This run uses the ASAP7 PDK with modified .lib files. The gates' delay, capacitance and power values were changed, so the results differ from those of the original ASAP7. The other PDK files (.lef, .gds, wire RC) are unchanged.

## src/rtl/arith_step_counter.sv

```systemverilog
// Registered up/down counter with programmable step, wrap-or-saturate overflow
// handling, parallel load, and overflow/underflow pulse plus sticky reporting.
module arith_step_counter #(
  parameter int WIDTH  = 8,
  parameter int STEP_W = 4
) (
  input  logic              clk,
  input  logic              rst,
  input  logic              en,
  input  logic              load,
  input  logic [WIDTH-1:0]  load_val,
  input  logic              dir,
  input  logic [STEP_W-1:0] step,
  input  logic              sat,
  input  logic              clr_flags,
  output logic [WIDTH-1:0]  count,
  output logic              ovf_pulse,
  output logic              unf_pulse,
  output logic              ovf_sticky,
  output logic              zero
);

  localparam logic [WIDTH-1:0] ALL_ONES = '1;

  logic [WIDTH-1:0] count_q, count_d;
  logic             ovf_pulse_q, ovf_pulse_d;
  logic             unf_pulse_q, unf_pulse_d;
  logic             ovf_sticky_q, ovf_sticky_d;
  logic [WIDTH-1:0] step_ext;
  logic [WIDTH:0]   up_res;
  logic [WIDTH:0]   dn_res;

  // Returns {overflow, next_count}; the carry out of a WIDTH+1 bit sum marks overflow.
  function automatic logic [WIDTH:0] add_step(input logic [WIDTH-1:0] cur,
                                              input logic [WIDTH-1:0] inc,
                                              input logic             sat_mode);
    logic [WIDTH:0] sum;
    sum = {1'b0, cur} + {1'b0, inc};
    if (sum[WIDTH] && sat_mode) begin
      return {1'b1, ALL_ONES};
    end
    return sum;
  endfunction

  // Returns {underflow, next_count}; the borrow bit is set exactly when dec > cur.
  function automatic logic [WIDTH:0] sub_step(input logic [WIDTH-1:0] cur,
                                              input logic [WIDTH-1:0] dec,
                                              input logic             sat_mode);
    logic [WIDTH:0] diff;
    diff = {1'b0, cur} - {1'b0, dec};
    if (diff[WIDTH] && sat_mode) begin
      return {1'b1, {WIDTH{1'b0}}};
    end
    return diff;
  endfunction

  assign step_ext = WIDTH'(step);
  assign up_res   = add_step(count_q, step_ext, sat);
  assign dn_res   = sub_step(count_q, step_ext, sat);

  always_comb begin
    count_d     = count_q;
    ovf_pulse_d = 1'b0;
    unf_pulse_d = 1'b0;
    if (load) begin
      count_d = load_val;
    end else if (en) begin
      if (dir) begin
        count_d     = up_res[WIDTH-1:0];
        ovf_pulse_d = up_res[WIDTH];
      end else begin
        count_d     = dn_res[WIDTH-1:0];
        unf_pulse_d = dn_res[WIDTH];
      end
    end
    // A new event on the same edge as a clear keeps the flag set.
    ovf_sticky_d = (ovf_sticky_q & ~clr_flags) | ovf_pulse_d | unf_pulse_d;
  end

  always_ff @(posedge clk or posedge rst) begin
    if (rst) begin
      count_q      <= '0;
      ovf_pulse_q  <= 1'b0;
      unf_pulse_q  <= 1'b0;
      ovf_sticky_q <= 1'b0;
    end else begin
      count_q      <= count_d;
      ovf_pulse_q  <= ovf_pulse_d;
      unf_pulse_q  <= unf_pulse_d;
      ovf_sticky_q <= ovf_sticky_d;
    end
  end

  assign count      = count_q;
  assign ovf_pulse  = ovf_pulse_q;
  assign unf_pulse  = unf_pulse_q;
  assign ovf_sticky = ovf_sticky_q;
  assign zero       = (count_q == '0);

endmodule

```

## config.mk

```make
export PLATFORM = asap7
export DESIGN_NAME = arith_step_counter
export DESIGN_NICKNAME = d
export VERILOG_FILES = /design/src/rtl/arith_step_counter.sv
export SDC_FILE = /design/constraint.sdc
export NUM_CORES = 1
export LEC_CHECK = 0
export BUFFER_PORTS_ARGS = -buffer_cell BUFx3_ASAP7_75t_R
export CAP_MARGIN = 10
export CELL_PAD_IN_SITES_DETAIL_PLACEMENT = 2
export CELL_PAD_IN_SITES_GLOBAL_PLACEMENT = 2
export CORE_UTILIZATION = 29
export CORNER = TC
export CTS_CLUSTER_SIZE = 28
export DETAILED_ROUTE_END_ITERATION = 10
export PLACE_DENSITY_LB_ADDON = 0.1
export SLEW_MARGIN = 20
export SYNTH_ARGS = -nofsm -noshare
export SYNTH_HDL_FRONTEND = slang
export SYNTH_SLANG_ARGS = --single-unit
export TC_NLDM_LIB_FILES = /design/modified/asap7sc7p5t_AO_RVT_TT_nldm_211120.lib /design/modified/asap7sc7p5t_INVBUF_RVT_TT_nldm_220122.lib /design/modified/asap7sc7p5t_OA_RVT_TT_nldm_211120.lib /design/modified/asap7sc7p5t_SIMPLE_RVT_TT_nldm_211120.lib /design/modified/asap7sc7p5t_SEQ_RVT_TT_nldm_220123.lib
export TNS_END_PERCENT = 100
```

## constraint.sdc

```tcl
# times in ps, capacitances in fF
create_clock -name clk -period 396 [get_ports clk]
set_input_delay 19.8 -clock clk [delete_from_list [all_inputs] [get_ports clk]]
set_output_delay 19.8 -clock clk [all_outputs]
set_load 0.5 [all_outputs]
```

## asap7_excerpts/config.mk

```make
# From asap7/config.mk (excerpt)
# The design's config.mk overrides what is set with ?=.
export DONT_USE_CELLS          = *x1p*_ASAP7* *xp*_ASAP7*
export DONT_USE_CELLS          += SDF* ICG*
export IO_PLACER_H             ?= M4
export IO_PLACER_V             ?= M5
export PLACE_DENSITY ?= 0.60
export MIN_ROUTING_LAYER       ?= M2
export MIN_CLK_ROUTING_LAYER   ?= M4
export MAX_ROUTING_LAYER       ?= M7
```

## asap7_excerpts/tech.lef

```lef
# From asap7/lef/asap7_tech_1x_201209.lef (excerpt)
LAYER M2
  TYPE ROUTING ;
  DIRECTION HORIZONTAL ;
  WIDTH 0.018 ;
  PITCH 0.045 0.036 ;
END M2
LAYER M3
  TYPE ROUTING ;
  DIRECTION VERTICAL ;
  PITCH 0.036 ;
  WIDTH 0.018 ;
END M3
LAYER M4
  TYPE ROUTING ;
  DIRECTION HORIZONTAL ;
  PITCH 0.048 ;
  WIDTH 0.024 ;
END M4
LAYER M5
  TYPE ROUTING ;
  DIRECTION VERTICAL ;
  PITCH 0.048 ;
  WIDTH 0.024 ;
END M5
LAYER M6
  TYPE ROUTING ;
  DIRECTION HORIZONTAL ;
  PITCH 0.064 ;
  WIDTH 0.032 ;
END M6
LAYER M7
  TYPE ROUTING ;
  DIRECTION VERTICAL ;
  PITCH 0.064 ;
  WIDTH 0.032 ;
  TYPE ROUTING ;
  DIRECTION VERTICAL ;
END M7
# From asap7/lef/asap7sc7p5t_28_R_1x_220121a.lef (excerpt)
SITE asap7sc7p5t
  CLASS CORE ;
  SIZE 0.054 BY 0.270 ;
END asap7sc7p5t
```

## asap7_excerpts/setRC.tcl

```tcl
# From asap7/setRC.tcl (excerpt)
# Resistance in kohm and capacitance in fF, per um of wire. Final timing uses extracted values instead.
set_layer_rc -layer M2 -resistance 4.62311E-02 -capacitance 1.84542E-01
set_layer_rc -layer M3 -resistance 3.63251E-02 -capacitance 1.53955E-01
set_layer_rc -layer M4 -resistance 2.03083E-02 -capacitance 1.89434E-01
set_layer_rc -layer M5 -resistance 1.93005E-02 -capacitance 1.71593E-01
set_layer_rc -layer M6 -resistance 1.18619E-02 -capacitance 1.76146E-01
set_layer_rc -layer M7 -resistance 1.25311E-02 -capacitance 1.47030E-01
set_wire_rc -signal -resistance 3.23151E-02 -capacitance 1.73323E-01
set_wire_rc -clock -resistance 5.13971E-02 -capacitance 1.44549E-01
```

## asap7_excerpts/modified/cells.lib

```liberty
/* modified .lib: these are not the original PDK's values */
/* An excerpt, not the whole library; the values are the modified ones that the flow read. Cells:
   for some kinds of gate, the type with the most total area after synthesis. Some cells of the
   worst setup path after layout are included. Some of that path's arcs have their delay table, with
   only the index points near the path's slews and loads. Where several tables fit an arc's edges,
   the slowest sets its delay; tables that set no delay on this path are left out. The other tables
   are samples, cut to their first index points. Units and nominal conditions, the same in each
   file, are given once. Everything else is left out. */
/* /design/modified/asap7sc7p5t_AO_RVT_TT_nldm_211120.lib (modified) */
library (asap7sc7p5t_AO_RVT_TT_nldm_211120) {
  delay_model : table_lookup;
  capacitive_load_unit (1,ff);
  leakage_power_unit : "1pW";
  time_unit : "1ps";
  voltage_unit : "1V";
  nom_voltage : 0.7;
  lu_table_template (delay_template_7x7_x1) {
    variable_1 : input_net_transition;
    variable_2 : total_output_net_capacitance;
  }
  cell (AO21x1_ASAP7_75t_R) {
    area : 0.08748;
    leakage_power () {
      value : 175.933;
    }
    pin (Y) {
      direction : output;
      function : "(A1 * A2) + (B)";
      max_capacitance : 46.08;
    }
    pin (A1) {
      direction : input;
      capacitance : 0.544905;
    }
    pin (A2) {
      direction : input;
      capacitance : 0.55862;
    }
    pin (B) {
      direction : input;
      capacitance : 0.559322;
    }
  }
  cell (AO221x1_ASAP7_75t_R) {
    area : 0.1458;
    pin (Y) {
      direction : output;
      function : "(A1 * A2) + (B1 * B2) + (C)";
      max_capacitance : 46.08;
      timing () {
        related_pin : "B2";
        timing_sense : positive_unate;
        timing_type : combinational;
        when : "(A1 * !A2 * B1 * !C)";
        cell_fall (delay_template_7x7_x1) {
          index_1 ("5, 10, 20");
          index_2 ("2.88, 5.76, 11.52");
          values ( \
            "31.106, 39.7743, 55.8653", \
            "32.1512, 40.8149, 56.9031", \
            "34.551, 43.213, 59.3085" \
          );
        }
      }
    }
    pin (A1) {
      direction : input;
      capacitance : 0.462472;
    }
    pin (A2) {
      direction : input;
      capacitance : 0.428854;
    }
    pin (B1) {
      direction : input;
      capacitance : 0.507479;
    }
    pin (B2) {
      direction : input;
      capacitance : 0.475255;
    }
    pin (C) {
      direction : input;
      capacitance : 0.472025;
    }
  }
}
/* /design/modified/asap7sc7p5t_INVBUF_RVT_TT_nldm_220122.lib (modified) */
library (asap7sc7p5t_INVBUF_RVT_TT_nldm_211120) {
  lu_table_template (delay_template_7x7_x1) {
    variable_1 : input_net_transition;
    variable_2 : total_output_net_capacitance;
  }
  power_lut_template (power_template_7x7_x1) {
    variable_1 : input_transition_time;
    variable_2 : total_output_net_capacitance;
  }
  cell (BUFx2_ASAP7_75t_R) {
    area : 0.0729;
    leakage_power () {
      value : 166.44;
    }
    pin (Y) {
      direction : output;
      function : "A";
      max_capacitance : 92.16;
      timing () {
        related_pin : "A";
        timing_sense : positive_unate;
        timing_type : combinational;
        cell_rise (delay_template_7x7_x1) {
          index_1 ("5, 10");
          index_2 ("1.44, 2.88");
          values ( \
            "13.5399, 16.1908", \
            "14.9612, 17.5564" \
          );
        }
      }
    }
    pin (A) {
      direction : input;
      capacitance : 0.475508;
    }
  }
  cell (INVx1_ASAP7_75t_R) {
    area : 0.04374;
    leakage_power () {
      value : 77.2498;
    }
    pin (Y) {
      direction : output;
      function : "!A";
      max_capacitance : 46.08;
      timing () {
        related_pin : "A";
        timing_sense : negative_unate;
        timing_type : combinational;
        cell_rise (delay_template_7x7_x1) {
          index_1 ("20, 40, 80");
          index_2 ("0.72, 1.44, 2.88, 5.76");
          values ( \
            "10.7817, 14.1998, 19.6831, 30.1855", \
            "14.5916, 19.2497, 26.2596, 37.1646", \
            "19.6079, 26.1547, 36.0289, 50.5172" \
          );
        }
      }
      internal_power () {
        related_pin : "A";
        rise_power (power_template_7x7_x1) {
          index_1 ("5, 10");
          index_2 ("0.72, 1.44, 2.88");
          values ( \
            "0.130086, 0.13349, 0.135789", \
            "0.124374, 0.127585, 0.128568" \
          );
        }
      }
    }
    pin (A) {
      direction : input;
      capacitance : 0.787309;
    }
  }
}
/* /design/modified/asap7sc7p5t_OA_RVT_TT_nldm_211120.lib (modified) */
library (asap7sc7p5t_OA_RVT_TT_nldm_211120) {
  lu_table_template (delay_template_7x7_x1) {
    variable_1 : input_net_transition;
    variable_2 : total_output_net_capacitance;
  }
  cell (OA21x2_ASAP7_75t_R) {
    area : 0.10206;
    leakage_power () {
      value : 343.196;
    }
    pin (Y) {
      direction : output;
      function : "(A1 * B) + (A2 * B)";
      max_capacitance : 92.16;
      timing () {
        related_pin : "A1";
        timing_sense : positive_unate;
        timing_type : combinational;
        cell_rise (delay_template_7x7_x1) {
          index_1 ("5, 10, 20");
          index_2 ("1.44, 2.88, 5.76");
          values ( \
            "21.8763, 25.7012, 32.3399", \
            "23.4537, 27.276, 33.9065", \
            "26.8869, 30.6512, 37.2934" \
          );
        }
      }
    }
    pin (A1) {
      direction : input;
      capacitance : 0.615699;
    }
    pin (A2) {
      direction : input;
      capacitance : 0.649229;
    }
    pin (B) {
      direction : input;
      capacitance : 0.635646;
    }
  }
}
/* /design/modified/asap7sc7p5t_SIMPLE_RVT_TT_nldm_211120.lib (modified) */
library (asap7sc7p5t_SIMPLE_RVT_TT_nldm_211120) {
  lu_table_template (delay_template_7x7_x1) {
    variable_1 : input_net_transition;
    variable_2 : total_output_net_capacitance;
  }
  power_lut_template (power_template_7x7_x1) {
    variable_1 : input_transition_time;
    variable_2 : total_output_net_capacitance;
  }
  cell (AND2x2_ASAP7_75t_R) {
    area : 0.08748;
    leakage_power () {
      value : 359.486;
    }
    pin (Y) {
      direction : output;
      function : "(A * B)";
      max_capacitance : 92.16;
      timing () {
        related_pin : "A";
        timing_sense : positive_unate;
        timing_type : combinational;
        cell_rise (delay_template_7x7_x1) {
          index_1 ("10, 20, 40");
          index_2 ("1.44, 2.88");
          values ( \
            "19.3856, 22.7404", \
            "21.5535, 24.9025", \
            "25.118, 28.523" \
          );
        }
      }
    }
    pin (A) {
      direction : input;
      capacitance : 0.439827;
    }
    pin (B) {
      direction : input;
      capacitance : 0.478953;
    }
  }
  cell (FAx1_ASAP7_75t_R) {
    area : 0.20412;
    leakage_power () {
      value : 430.744;
    }
    pin (CON) {
      direction : output;
      function : "(!A * !B) + (!A * !CI) + (!B * !CI)";
      max_capacitance : 46.08;
      timing () {
        related_pin : "CI";
        timing_sense : negative_unate;
        timing_type : combinational;
        when : "(A * !B)";
        cell_fall (delay_template_7x7_x1) {
          index_1 ("5, 10, 20");
          index_2 ("0.72, 1.44, 2.88");
          values ( \
            "9.0345, 11.77, 17.139", \
            "10.0998, 12.8434, 18.217", \
            "12.0866, 14.8474, 20.2817" \
          );
        }
      }
    }
    pin (SN) {
      direction : output;
      function : "(A * B * !CI) + (A * !B * CI) + (!A * B * CI) + (!A * !B * !CI)";
      max_capacitance : 46.08;
    }
    pin (A) {
      direction : input;
      capacitance : 1.90004;
    }
    pin (B) {
      direction : input;
      capacitance : 2.07658;
    }
    pin (CI) {
      direction : input;
      capacitance : 1.55424;
    }
  }
  cell (NAND2x1_ASAP7_75t_R) {
    area : 0.08748;
    leakage_power () {
      value : 162.399;
    }
    pin (Y) {
      direction : output;
      function : "(!A) + (!B)";
      max_capacitance : 46.08;
      timing () {
        related_pin : "A";
        timing_sense : negative_unate;
        timing_type : combinational;
        cell_rise (delay_template_7x7_x1) {
          index_1 ("5, 10, 20");
          index_2 ("0.72, 1.44, 2.88");
          values ( \
            "12.3487, 15.8761, 22.7561", \
            "14.3901, 18.0333, 24.8903", \
            "18.7433, 22.3179, 29.2598" \
          );
        }
      }
    }
    pin (A) {
      direction : input;
      capacitance : 1.02979;
    }
    pin (B) {
      direction : input;
      capacitance : 1.02994;
    }
  }
  cell (NOR2x1_ASAP7_75t_R) {
    area : 0.08748;
    leakage_power () {
      value : 106.682;
    }
    pin (Y) {
      direction : output;
      function : "(!A * !B)";
      max_capacitance : 46.08;
      timing () {
        related_pin : "A";
        timing_sense : negative_unate;
        timing_type : combinational;
        cell_rise (delay_template_7x7_x1) {
          index_1 ("5, 10");
          index_2 ("0.72, 1.44, 2.88");
          values ( \
            "6.07748, 7.91469, 11.534", \
            "7.06208, 8.91379, 12.5519" \
          );
        }
      }
      internal_power () {
        related_pin : "B";
        rise_power (power_template_7x7_x1) {
          index_1 ("5, 10");
          index_2 ("0.72, 1.44, 2.88");
          values ( \
            "0.239485, 0.244179, 0.247551", \
            "0.231893, 0.239114, 0.241118" \
          );
        }
      }
    }
    pin (A) {
      direction : input;
      capacitance : 1.08147;
    }
    pin (B) {
      direction : input;
      capacitance : 1.09855;
    }
  }
  cell (OR3x1_ASAP7_75t_R) {
    area : 0.08748;
    leakage_power () {
      value : 189.67;
    }
    pin (Y) {
      direction : output;
      function : "(A) + (B) + (C)";
      max_capacitance : 46.08;
      timing () {
        related_pin : "C";
        timing_sense : positive_unate;
        timing_type : combinational;
        cell_fall (delay_template_7x7_x1) {
          index_1 ("10, 20");
          index_2 ("0.72, 1.44");
          values ( \
            "29.074, 32.6708", \
            "31.1625, 34.7543" \
          );
        }
      }
    }
    pin (A) {
      direction : input;
      capacitance : 0.692066;
    }
    pin (B) {
      direction : input;
      capacitance : 0.647083;
    }
    pin (C) {
      direction : input;
      capacitance : 0.647417;
    }
  }
  cell (TIEHIx1_ASAP7_75t_R) {
    area : 0.04374;
    leakage_power () {
      value : 1.87642;
    }
    pin (H) {
      direction : output;
      function : "1";
    }
  }
  cell (XNOR2x2_ASAP7_75t_R) {
    area : 0.16038;
    leakage_power () {
      value : 544.035;
    }
    pin (Y) {
      direction : output;
      function : "(A * B) + (!A * !B)";
      max_capacitance : 92.16;
      timing () {
        related_pin : "A";
        timing_sense : positive_unate;
        timing_type : combinational;
        when : "B";
        cell_rise (delay_template_7x7_x1) {
          index_1 ("5, 10");
          index_2 ("1.44, 2.88, 5.76");
          values ( \
            "15.194, 17.7582, 22.1617", \
            "15.9951, 18.559, 22.9634" \
          );
        }
      }
    }
    pin (A) {
      direction : input;
      capacitance : 1.02129;
    }
    pin (B) {
      direction : input;
      capacitance : 0.987365;
    }
  }
}
/* /design/modified/asap7sc7p5t_SEQ_RVT_TT_nldm_220123.lib (modified) */
library (asap7sc7p5t_SEQ_RVT_TT_nldm_220123) {
  lu_table_template (delay_template_7x7) {
    variable_1 : input_net_transition;
    variable_2 : total_output_net_capacitance;
  }
  power_lut_template (passive_power_template_7x1) {
    variable_1 : input_transition_time;
  }
  cell (DFFASRHQNx1_ASAP7_75t_R) {
    area : 0.37908;
    leakage_power () {
      value : 317.411;
    }
    pin (QN) {
      direction : output;
      function : "IQN";
      max_capacitance : 46.08;
      timing () {
        related_pin : "CLK";
        timing_sense : non_unate;
        timing_type : rising_edge;
        cell_fall (delay_template_7x7) {
          index_1 ("10, 20");
          index_2 ("2.88, 5.76");
          values ( \
            "83.4239, 99.6731", \
            "87.4905, 103.743" \
          );
        }
      }
    }
    pin (CLK) {
      direction : input;
      capacitance : 0.416609;
      internal_power () {
        when : "(!D * !RESETN * !SETN * !QN)";
        rise_power (passive_power_template_7x1) {
          index_1 ("5, 10, 20");
          values ( \
            "0.277695, 0.274672, 0.269597" \
          );
        }
      }
    }
    pin (D) {
      direction : input;
      capacitance : 0.505511;
    }
    pin (RESETN) {
      direction : input;
      capacitance : 0.665811;
    }
    pin (SETN) {
      direction : input;
      capacitance : 0.971505;
    }
    ff (IQN,IQNN) {
      clear : "!SETN";
      clocked_on : "CLK";
      next_state : "!D";
      preset : "!RESETN";
    }
  }
}
```

(results with the modified .lib)
# Cells and area after synthesis, for the excerpt's cell types
# synth_cells_by_type
cell	count	area_um2
DFFASRHQNx1	11	4.170
INVx1	20	0.875
NOR2x1	10	0.875
FAx1	4	0.816
OA21x2	8	0.816
AND2x2	8	0.700
XNOR2x2	4	0.642
BUFx2	8	0.583
NAND2x1	6	0.525
OR3x1	6	0.525
AO21x1	5	0.437
AO221x1	2	0.292
TIEHIx1	1	0.044
other types (21)	48	5.555
total	141	16.854

# Worst setup path after layout, arc by arc
# Extracted parasitics: loads include the wires, and delays are computed at the effective capacitance, not at the whole load.
# layout_launch
path_kind	reg-to-reg
launch_clock_arrival_ps	30.9
# layout_arcs
cell	arc	edges	input_wire_delay_ps	input_transition_ps	output_load_fF	cell_delay_ps
DFFASRHQNx1	CLK -> QN	rise -> fall	0.0	17.9	3.96	92.6
INVx1	A -> Y	fall -> rise	0.3	56.6	1.18	20.1
AND2x2	A -> Y	rise -> rise	0.1	22.8	1.69	22.6
FAx1	CI -> CON	rise -> fall	0.1	12.1	2.74	18.1
INVx1	A -> Y	fall -> rise	0.2	30.5	3.14	24.0
AOI22x1	A2 -> Y	rise -> fall	0.1	31.8	0.51	11.1
AO221x1	B2 -> Y	fall -> fall	0.0	13.4	8.74	49.0
OR4x1	C -> Y	fall -> fall	1.6	58.9	0.46	44.3
AO32x1	A2 -> Y	fall -> fall	0.0	12.6	0.96	26.0
OR3x1	C -> Y	fall -> fall	0.1	11.2	0.72	29.3
# layout_path_end
arrival_time_ps	370.6
required_time_ps	421.2
setup_slack_ps	50.6

(results with the modified .lib)
==> results by group <==
Drt
  – DR iter-0 viols: 33
  – Wire length reported by the detailed router: 461 um
  – Detail-routed via count per cell: roughly 6.3
  – DRC: 0
  – Mean routed wirelength per cell: ~2.0 um
  – Final ANT Viol Nets: 0
  – Number of detailed-route iterations in the first pass: 3
  – Routed length on M2: between 150 and 200 um
  – Detailed-route via count: ~1500
  – M4 wire length: approximately 23 um
  – Detail Route M3 WL: between 200 and 250 um

Power and ir drop
  – Max VDD drop: approximately 1.1 mV
  – Total power after layout: 0.163 mW
  – Fraction of power consumed by sequential logic: 23.2%
  – Internal power contribution: around 0.10 mW
  – Switching Power: 0.0610 mW
  – Clock share of power: roughly 14%
  – Power per standard cell area: roughly 7700 nW/um^2
  – Power share of the combinational group: a little over three fifths
  – Fraction of power spent switching nets: between 30 and 40%
  – Leakage component of the power: roughly 24 nW

Setup path
  – Required arrival time at the worst endpoint: 421 ps
  – Crit path capture type: register
  – Endpoint of the most critical register-to-register path: count[7]
  – Slowest stage cell, crit path: DFFASRHQNx1_ASAP7_75t_R
  – Number of gates on the worst path with buffers counted: 9
  – Crit Path Max Fanout: 8
  – Worst path bufs/invs: 2
  – Worst setup endpoint: count[7]
  – Startpoint type of the worst setup path: register
  – Worst path cell trace: INVx1 -> AND2x2 -> FAx1 -> INVx1 -> AOI22x1 -> AO221x1 -> OR4x1 -> AO32x1 -> OR3x1
  – Path depth of the worst reg2reg path: 9
  – CP Data Arrival Time: between 300 and 400 ps
  – Crit path top cell by count: INVx1_ASAP7_75t_R
  – WS Path Type: register to register
  – Launch point of the worst path: count[0]
  – Worst flop-to-flop path startpoint: count[0]
  – Delay contributed by the slowest stage of the critical path: 93 ps
  – Worst reg-to-reg setup slack: between 50 and 60 ps
  – CP top delay family: simple AND/OR/NAND/NOR gates

Final layout
  – Count of filler cells inserted in the layout: roughly 370
  – Most common library cell in the layout ignoring fill and taps: BUFx3_ASAP7_75t_R
  – Number of nets in the layout: 203
  – Post-synthesis to final-layout area growth: 26.2%
  – Share of layout cells above drive strength 1: a little over two fifths
  – Antenna Cells: 0
  – Commonest non-fill, non-tap cells in the layout: 35 x BUFx3_ASAP7_75t_R, 20 x INVx1_ASAP7_75t_R, 11 x DFFASRHQNx1_ASAP7_75t_R, 11 x TIEHIx1_ASAP7_75t_R, 10 x NOR2x1_ASAP7_75t_R
  – Number of standard cells in the final layout excluding fillers: between 200 and 250

Floorplan
  – Chip width: about 9.6 um
  – Placeable core area: around 55 um^2
  – Number of rows in the core area: 27
  – Starting utilization of the core area: a little under a third
  – Die span in y: between 9 and 10 um
  – I/O pins: 31
  – Area of the die: slightly above 90 um^2

Clock network
  – Clock latency on the worst-skew pair: around 31 ps
  – Largest buffer count on any clock path: 2
  – Sink count of the clock tree: 11
  – Clock tree from TritonCTS: done
  – Post-CTS Setup Repair Bufs: 0
  – Total clock buffers created by CTS: 3
  – Clock tree root driver cell: BUFx2_ASAP7_75t_R
  – H-tree levels: 1
  – Reg clk slew, reported paths: ~18 ps

GRT
  – Total global routing overflow: 0
  – Global-route wire length before repair: ~740 um
  – Largest net degree at the start of global routing: 16
  – Total GRT Usage: 6.57%
  – Via count of the first global-routing pass: about 1500

Timing
  – Number of hold violations in the final report: 0
  – Setup violators final: 0
  – Fmax: between 2000 and 3000 MHz
  – Setup clock skew after layout: roughly 1.8 ps
  – Setup Total Neg Slack: 0 ps
  – Count of pins over their slew limit: 0
  – Unrepaired setup endpoints after global routing: no
  – Max-slew headroom: between 70% and 80%
  – Least-Margin Pin Slew: around 95 ps
  – Final critical-path share of the clock period: 87.2%
  – Smallest hold slack: roughly 7.4 ps
  – Fin crit period: between 300 and 400 ps

Yosys
  – Area leader, netlist: DFFASRHQNx1_ASAP7_75t_R
  – Sequential area share after synthesis: 24.7%
  – Yosys cell types: 34
  – Number of standard cells after synthesis: roughly 140
  – Warning count from the yosys run: 1
  – Share of flip-flops with an asynchronous set or reset: 100%
  – Main area contributors after synthesis: DFFASRHQNx1_ASAP7_75t_R 25%, INVx1_ASAP7_75t_R 5.2%, NOR2x1_ASAP7_75t_R 5.2%
  – Flop and latch count out of synthesis: 11
  – Main flop type after synthesis: DFFASRHQNx1_ASAP7_75t_R
  – Netlist area before placement: 16.9 um^2
  – Avg Synthesized Cell Area: 0.120 um^2
  – Share of Yosys cell area claimed by the top area cell type: between 20 and 25%

Run status
  – Result of the run: finished clean

Placed design
  – Final weighted congestion in routability-driven placement: a little over 0.5
  – Detailed placer's ending HPWL: between 300 and 400 um
  – Total of buffers placed on input and output ports: 30
  – Placed Instances: roughly 230

Job
  – Max Cap Violations: 0

Min path
  – Hold Path Class: input pin to async pin
-- sequential cells by signal, indices dropped and copies added, names as in the netlist --
signal,flops
count,8
ovf_pulse,1
ovf_sticky,1
unf_pulse,1
-- synthesized netlist by cell type (3+ instances only) --
cell type	count
AO21x1_ASAP7_75t_R	5
NOR2x1_ASAP7_75t_R	10
OAI21x1_ASAP7_75t_R	3
MAJx2_ASAP7_75t_R	4
OA21x2_ASAP7_75t_R	8
NAND2x1_ASAP7_75t_R	6
AND4x1_ASAP7_75t_R	4
OA211x2_ASAP7_75t_R	4
OR3x1_ASAP7_75t_R	6
AND3x1_ASAP7_75t_R	4
XNOR2x2_ASAP7_75t_R	4
AND2x2_ASAP7_75t_R	8
OA33x2_ASAP7_75t_R	3
DFFASRHQNx1_ASAP7_75t_R	11
OR4x1_ASAP7_75t_R	4
BUFx2_ASAP7_75t_R	8
AO32x1_ASAP7_75t_R	3
FAx1_ASAP7_75t_R	4
INVx1_ASAP7_75t_R	20
-- worst reg2reg max path: cells and delay by family (launching register included) --
family                   cells  stage delay, ps
adder cells (fa/ha/maj)      1              18
flip-flops                   1              93
AND/OR/NAND/NOR              3              98
buffers and inverters        2              45
AO/OA/AOI/OAI                3              86
-- cell families (layout without fill, tap and decap cells) --
| logic type | after synthesis | after routing | synth area share [%] |
|---|---|---|---|
| compound gates | 34 | 34 | 23.4 |
| simple gates | 48 | 48 | 26.8 |
| xor+xnor | 5 | 5 | 4.76 |
| flops | 11 | 11 | 24.7 |
| other cells | 1 | 11 | 0.260 |
| buf+inv | 34 | 62 | 12.0 |
| fa+ha+maj | 8 | 8 | 7.96 |
-- power groups by stage --
stage          Sequential, mW  Clock, mW  Combinational [mW]
3_5_place_dp           0.0386          0               0.103
5_1_grt                0.0383     0.0243               0.107
3_3_place_gp           0.0385          0               0.101
6_report               0.0379     0.0227               0.103
4_1_cts                0.0379     0.0232               0.103
2_1_floorplan          0.0370          0              0.0860
-- area by class of cell --
type	count	area (um^2)	share of cell area, %
timing repair buffer	36	3.13	14.7
inverter	22	1.01	4.73
multi-input combinational	95	10.6	49.9
tie	11	0.481	2.26
clock buffer	4	0.292	1.37
tap	54	1.57	7.40
sequential	11	4.17	19.6
-- routing by layer --
| layer | global-route usage (%) | up-vias | share of wire (%) |
|---|---|---|---|
| M6 | 0 | 0 | 0 |
| M3 | 14.6 | 63 | 53 |
| M2 | 13.8 | 831 | 39 |
| M1 | - | 543 | - |
| M4 | 1.69 | 20 | 5.0 |
| M7 | 0 | - | 0 |
| M5 | 1.43 | 0 | 3.0 |
-- worst min path at each step --
stage                     startpoint    endpoint  slack, ps  cells past startpoint
after global placement           rst    count[2]         33                      2
after floorplan                  rst    count[0]         12                      1
after detailed placement         rst  ovf_sticky         33                      2
final                            rst  ovf_sticky          7                      3
after CTS                        rst    count[6]          8                      3
after global routing             rst  ovf_sticky          9                      3
-- what timing repair did --
action	CTS	global route
hold buffers	1	0
hold endpoints to repair	11	0
gates resized for setup	0	0
-- per-stage QoR --
step                      setup slack, ps  utilization (%)  area [um^2]
final                                50.6             38.6         21.3
after detailed placement             54.4             37.9         20.9
after global routing                 38.5             38.6         21.3
after CTS                            50.2             38.6         21.3
after global placement               64.7             37.9         20.9
after floorplan                      73.1                -         17.3
Note: power is estimated with default switching activity, not from simulation.
